[src/rtl/shifter8_pkg.sv]
`default_nettype none
// ============================================================================
// Module      : shifter8_pkg
// Description : Shared encodings for the sequential 8-bit shift unit:
//               operation codes, FSM states and small op-class helpers.
// Revision    : 1.0 - initial release
// ============================================================================
package shifter8_pkg;

    // Operation encodings carried on op / held in the op register
    localparam logic [2:0] OP_NOP  = 3'b000;
    localparam logic [2:0] OP_LOAD = 3'b001;
    localparam logic [2:0] OP_LSL  = 3'b010;
    localparam logic [2:0] OP_LSR  = 3'b011;
    localparam logic [2:0] OP_ASR  = 3'b100;
    localparam logic [2:0] OP_ROL  = 3'b101;
    localparam logic [2:0] OP_ROR  = 3'b110;
    localparam logic [2:0] OP_RSVD = 3'b111;

    // Sequencer states; 2'b11 is unused and recovers to ST_IDLE
    typedef enum logic [1:0] {
        ST_IDLE  = 2'b00,
        ST_SHIFT = 2'b01,
        ST_DONE  = 2'b10
    } state_t;

    // True for the five shift/rotate operations (contiguous codes LSL..ROR)
    function automatic logic is_shift_op(input logic [2:0] op);
        return (op >= OP_LSL) && (op <= OP_ROR);
    endfunction

    // True for every operation that captures d_in at accept
    function automatic logic is_load_op(input logic [2:0] op);
        return (op == OP_LOAD) || is_shift_op(op);
    endfunction

endpackage
`default_nettype wire

[src/rtl/mux2_1.sv]
`default_nettype none
// ============================================================================
// Module      : mux2_1
// Description : 1-bit 2-to-1 mux cell; o_y = i_sel ? i_b : i_a.
// Revision    : 1.0 - initial release
// ============================================================================
module mux2_1 (
    input  logic i_a,
    input  logic i_b,
    input  logic i_sel,
    output logic o_y
);

    assign o_y = i_sel ? i_b : i_a;

endmodule
`default_nettype wire

[src/rtl/shift_next8.sv]
`default_nettype none
// ============================================================================
// Module      : shift_next8
// Description : Combinational one-position shift of an 8-bit value. A fill
//               bit (0, sign bit or wrapped bit) is chosen by a small mux
//               chain, then each result bit picks its left or right
//               neighbour through a per-bit 2-to-1 mux cell.
// Revision    : 1.0 - initial release
// ============================================================================
module shift_next8
    import shifter8_pkg::*;
(
    input  logic [7:0] i_d,
    input  logic [2:0] i_op,
    output logic [7:0] o_q
);

    logic       w_left;     // data moves toward the MSB
    logic       w_rot;      // fill comes from the opposite end
    logic       w_zero;     // fill is a constant zero
    logic       w_wrap;     // bit that wraps around for rotates
    logic       w_keep;     // fill before zero forcing
    logic       w_fill;     // final bit entering the vacated position
    logic [7:0] w_from_l;   // candidate result when moving left
    logic [7:0] w_from_r;   // candidate result when moving right

    assign w_left = (i_op == OP_LSL) || (i_op == OP_ROL);
    assign w_rot  = (i_op == OP_ROL) || (i_op == OP_ROR);
    assign w_zero = (i_op == OP_LSL) || (i_op == OP_LSR);

    // ROL wraps the old MSB into bit 0, ROR wraps the old LSB into bit 7
    mux2_1 u_wrap (.i_a(i_d[0]), .i_b(i_d[7]), .i_sel(w_left), .o_y(w_wrap));
    // ASR replicates the sign bit; rotates use the wrapped bit
    mux2_1 u_sign (.i_a(i_d[7]), .i_b(w_wrap), .i_sel(w_rot),  .o_y(w_keep));
    // Logical shifts force the fill to zero
    mux2_1 u_zero (.i_a(w_keep), .i_b(1'b0),   .i_sel(w_zero), .o_y(w_fill));

    assign w_from_l = {i_d[6:0], w_fill};
    assign w_from_r = {w_fill, i_d[7:1]};

    for (genvar i = 0; i < 8; i++) begin : g_bit
        mux2_1 u_dir (
            .i_a  (w_from_r[i]),
            .i_b  (w_from_l[i]),
            .i_sel(w_left),
            .o_y  (o_q[i])
        );
    end

endmodule
`default_nettype wire

[src/rtl/shifter8_seq.sv]
`default_nettype none
// ============================================================================
// Module      : shifter8_seq
// Description : Sequential 8-bit shift unit. Accepts an op/amount/operand on
//               start while idle, then shifts the registered result one
//               position per clock, pulsing done for one cycle at the end.
// Revision    : 1.0 - initial release
// ============================================================================
module shifter8_seq
    import shifter8_pkg::*;
(
    input  logic       clk,
    input  logic       reset_n,
    input  logic       start,
    input  logic [2:0] op,
    input  logic [2:0] amt,
    input  logic [7:0] d_in,
    output logic [7:0] d_out,
    output logic       busy,
    output logic       done
);

    state_t     r_state;
    state_t     w_state_next;
    logic [2:0] r_cnt;
    logic [2:0] w_cnt_next;
    logic [2:0] r_op;
    logic [2:0] w_op_next;
    logic [7:0] r_d_out;
    logic [7:0] w_d_next;
    logic [7:0] w_shifted;

    shift_next8 u_shift_next (
        .i_d (r_d_out),
        .i_op(r_op),
        .o_q (w_shifted)
    );

    // Register update; reset wins over any in-flight operation
    always_ff @(posedge clk) begin
        if (!reset_n) begin
            r_state <= ST_IDLE;
            r_cnt   <= 3'd0;
            r_op    <= OP_NOP;
            r_d_out <= 8'h00;
        end else begin
            r_state <= w_state_next;
            r_cnt   <= w_cnt_next;
            r_op    <= w_op_next;
            r_d_out <= w_d_next;
        end
    end

    // Next-state, counter and load/shift/hold select for the result register
    always_comb begin
        w_state_next = r_state;
        w_cnt_next   = r_cnt;
        w_op_next    = r_op;
        w_d_next     = r_d_out;
        case (r_state)
            ST_IDLE: begin
                if (start) begin
                    w_op_next  = op;
                    w_cnt_next = amt;
                    if (is_load_op(op)) begin
                        w_d_next = d_in;
                    end
                    if (is_shift_op(op) && (amt != 3'd0)) begin
                        w_state_next = ST_SHIFT;
                    end else begin
                        w_state_next = ST_DONE;
                    end
                end
            end
            ST_SHIFT: begin
                w_d_next   = w_shifted;
                w_cnt_next = r_cnt - 3'd1;
                if (r_cnt == 3'd1) begin
                    w_state_next = ST_DONE;
                end
            end
            ST_DONE: begin
                w_state_next = ST_IDLE;
            end
            default: begin
                // Unused encoding: recover without touching the result
                w_state_next = ST_IDLE;
            end
        endcase
    end

    assign d_out = r_d_out;
    assign busy  = (r_state == ST_SHIFT) || (r_state == ST_DONE);
    assign done  = (r_state == ST_DONE);

endmodule
`default_nettype wire
[config.mk]
export PLATFORM = ihp-sg13g2
export DESIGN_NAME = shifter8_seq
export DESIGN_NICKNAME = d
export VERILOG_FILES = /design/src/rtl/shifter8_pkg.sv /design/src/rtl/mux2_1.sv /design/src/rtl/shift_next8.sv /design/src/rtl/shifter8_seq.sv
export SDC_FILE = /design/constraint.sdc
export NUM_CORES = 1
export LEC_CHECK = 0
export BUFFER_PORTS_ARGS = -buffer_cell sg13g2_buf_4
export CAP_MARGIN = 10
export CORE_AREA = 22 22 89 92
export CTS_CLUSTER_SIZE = 4
export DETAILED_ROUTE_END_ITERATION = 8
export DIE_AREA = 0 0 111 114
export PLACE_DENSITY = 0.78
export SLEW_MARGIN = 20
export SYNTH_ARGS = -nofsm -noshare
export SYNTH_HDL_FRONTEND = slang
export SYNTH_SLANG_ARGS = --single-unit
[constraint.sdc]
create_clock -name clk -period 1.8 [get_ports clk]
set_clock_uncertainty 0.2 [all_clocks]
set_input_delay 0.36 -clock clk [delete_from_list [all_inputs] [get_ports clk]]
set_output_delay 0.36 -clock clk [all_outputs]
set_load 0.05 [all_outputs]
==> qor.csv <==
stage;metric;value;unit
clock_network;post-CTS setup buffers;0;
placed_design;post-DP HPWL;3.71;mm
logic_synthesis;largest family of logic cells by synthesized area;simple AND/OR/NAND/NOR gates;
logic_synthesis;Compound-Gate Fraction of Synth Area;0.230;
global_route;GR Overflow Total;0;
logic_synthesis;post-synthesis mux area share;0.0342;
cells_and_area;most frequent cells in the layout;27 x o21ai_1, 26 x buf_4, 18 x a21oi_1;
setup_path;Startpoint Class;flip-flop;
power;Power Dens Cells;387;mW/mm^2
floorplanning;Std-Cell Rows;18;
timing;Period minus WS final;1.46;ns
power;P_sw;0.293;mW
detailed_routing;post-detailed-route count of antenna-violating nets;0;
timing;Worst-Margin Slew;0.341;ns
clock_network;CTS sink count;16;
logic_synthesis;area of the mapped netlist;0.00212;sq mm
logic_synthesis;Seq cells post-synth;16;
logic_synthesis;Top FF cell, synth;dfrbpq_1;
logic_synthesis;sequential share of the synthesized area;0.370;
cells_and_area;# diodes;0;
detailed_routing;Metal4 routed wirelength;185;um
timing;final hold violations;0;
floorplanning;Die X;111;um
cells_and_area;Design Area, Final;0.00259;sq mm
flow_run;max-cap violations;0;
floorplanning;die area;0.0127;sq mm
setup_path;Arr. time, crit path;0.90;ns
cells_and_area;proportion of layout cells with a drive suffix above 1;0.167;
detailed_routing;drt via density;5.98;
setup_path;CP Class;reg2out;
clock_network;CTS root buffer;buf_2;
global_route;first-pass GRT wire length;7.78;mm
timing;Setup Total Neg Slack;0;ns
logic_synthesis;Syn Area/Cell;12.9;sq um
power;clock group share of total power;0.140;
timing;Pins Over Slew Limit;0;
detailed_routing;Residual DRC;0;
power;Seq pwr share;0.574;
timing;RSZ-0062 raised after global routing;false;
placed_design;GPL Wtd Cong;0.536;
setup_path;r2r worst-path depth;6;
timing;max_slew headroom;0.864;
timing;final setup vio count;0;
setup_path;worst r2r dst;d_out[2]$_SDFFE_PN0P_;
timing;FMAX;686;MHz
detailed_routing;WL final;4.67;mm
logic_synthesis;Syn Inst Count;164;
min_path;Min-Delay Path Class;reg2reg;
detailed_routing;Avg WL per Cell;22.9;um
power;LEAKAGE;132;nW
setup_path;worst r2r src;r_state[0]$_SDFFE_PN0P_;
clock_network;H-tree Lvls;2;
min_path;Cells on Worst Hold Path;2;
clock_network;Clock Pin Slew Worst Setup and Hold Paths;0.05;ns
floorplanning;n_taps;0;
clock_network;hold buffers post-CTS;0;
run_status;outcome;finished, final reports clean;
setup_path;crit path max fanout;8;
detailed_routing;Metal3 Routed Length;1.84;mm
power;Comb power frac;0.286;
min_path;Hold Crit Endpoint;r_cnt[2]$_SDFFE_PN0P_;
power;Int Pwr;0.709;mW
timing;period utilization;0.810;
cells_and_area;area grow syn2layout;22.2;%
cells_and_area;most common cell after layout, fill and taps aside;o21ai_1;
setup_path;critical path's slowest cell;dfrbpq_1;
global_route;initial antenna violation count;0;
detailed_routing;first-pass detailed-route iteration total;4;
cells_and_area;Nets;223;
min_path;worst hold start;r_cnt[2]$_SDFFE_PN0P_;
floorplanning;starting density of the core;0.467;
power;Worst VDD drop;3.18;mV
placed_design;Placed Instance Area;0.00254;sq mm
detailed_routing;Metal2 WL;2.65;mm
clock_network;Num CTS Buffers;5;
floorplanning;DIE HEIGHT;114;um
global_route;largest net degree at the start of global routing;9;
logic_synthesis;xor/xnor share of the synthesized area;0;
setup_path;Crit. End Element;primary output;
floorplanning;Core Region;0.00454;sq mm
power;Final Power;1.00;mW
global_route;total track usage;0.0567;
setup_path;CP peak stage delay;0.29;ns
logic_synthesis;synth unique cells;25;
setup_path;register-to-register setup slack;0.39;ns
setup_path;CP cell instances;inv_1 > nor2_1 > nand2b_1 > buf_4;
global_route;vias in the first global route;1215;
logic_synthesis;post-synthesis simple-gate area fraction;0.289;
timing;pins over their fanout limit;0;
placed_design;Buffers on Ports;26;
logic_synthesis;Synth warnings;1;
power;switching share of total power;0.292;
clock_network;post-cts sizing count;0;
detailed_routing;vias;1219;
setup_path;WP data required;1.24;ns
floorplanning;I/O pins;27;
clock_network;Max Root-Sink Buffers;2;
clock_network;worst skew pair latency;0.19;ns
clock_network;CTS tree;built;
detailed_routing;detailed router's first-iteration violation count;61;
## area by class of cell
class | count | area (sq um)
tie | 16 | 116
sequential | 16 | 784
fill | 279 | 1950
clock buffer | 5 | 45.4
multi-input combinational | 127 | 1170
timing repair buffer | 35 | 445
inverter | 5 | 27.2
## worst max path at each step
stage	startpoint	endpoint	slack, ns	depth (start not counted)
final	r_state[1]$_SDFFE_PN0P_	busy	0.34	4
after floorplan	r_state[0]$_SDFFE_PN0P_	busy	0.33	3
after global placement	reset_n	d_out[2]$_SDFFE_PN0P_	0.39	6
after CTS	r_state[1]$_SDFFE_PN0P_	busy	0.36	4
after detailed placement	reset_n	d_out[2]$_SDFFE_PN0P_	0.32	6
after global routing	r_state[1]$_SDFFE_PN0P_	busy	0.24	4
## power by group through the flow
stage | Clock (mW) | Combinational (mW) | Sequential (mW)
after floorplan | 0 | 0.212 | 0.562
after global placement | 0 | 0.276 | 0.579
after detailed placement | 0 | 0.284 | 0.582
after CTS | 0.140 | 0.286 | 0.575
after global routing | 0.154 | 0.315 | 0.580
final | 0.141 | 0.286 | 0.575
## flip-flops by register name, indices dropped and copies added, names as in the netlist
name / flops
r_op: 3
r_cnt: 3
d_out: 8
r_state: 2
## critical path: cells and delay by family (launching register included)
kind / cells / cell delay [ns]
buffers and inverters: 2 / 0.23
DFF: 1 / 0.29
and+or+nand+nor: 2 / 0.19
## stage by stage
step | hold WS, ns | worst slack, ns | std cells | utilization
after detailed placement | 0.113 | 0.322 | 199 | 0.560
after global placement | 0.102 | 0.386 | 199 | 0.560
after CTS | 0.127 | 0.355 | 204 | 0.570
after global routing | 0.133 | 0.236 | 204 | 0.570
final | 0.118 | 0.343 | 204 | 0.570
after floorplan | 0.0768 | 0.335 | 179 | -
## cell usage after synthesis (2+ instances only)
master,number,area [sq um]
o21ai_1,27,245
a21oi_1,18,163
nor2_1,17,123
dfrbpq_1,16,784
nand2_1,15,109
buf_1,12,87.1
nor3_1,11,99.8
nand2b_1,8,72.6
inv_1,5,27.2
nand3_1,5,45.4
mux2_1,4,72.6
nor2b_1,4,36.3
or2_1,4,36.3
and2_1,3,27.2
a21o_1,2,25.4
a221oi_1,2,29.0
buf_2,2,18.1
or3_1,2,25.4
## cells by family (layout without fill, tap and decap cells)
kind of cell,Yosys count,count (layout)
simple gates,72,72
mux,4,4
flops,16,16
compound gates,51,51
other cells,1,16
buf+inv,20,45
## routing by layer
metal / up-vias / global-route usage / share of wire
Metal1: 634 / - / -
Metal2: 541 / 0.161 / 0.57
Metal3: 44 / 0.0760 / 0.39
Metal4: 0 / 0.00278 / 0.040
Metal5: - / 0 / 0
Power figures use the tool's default switching activity.
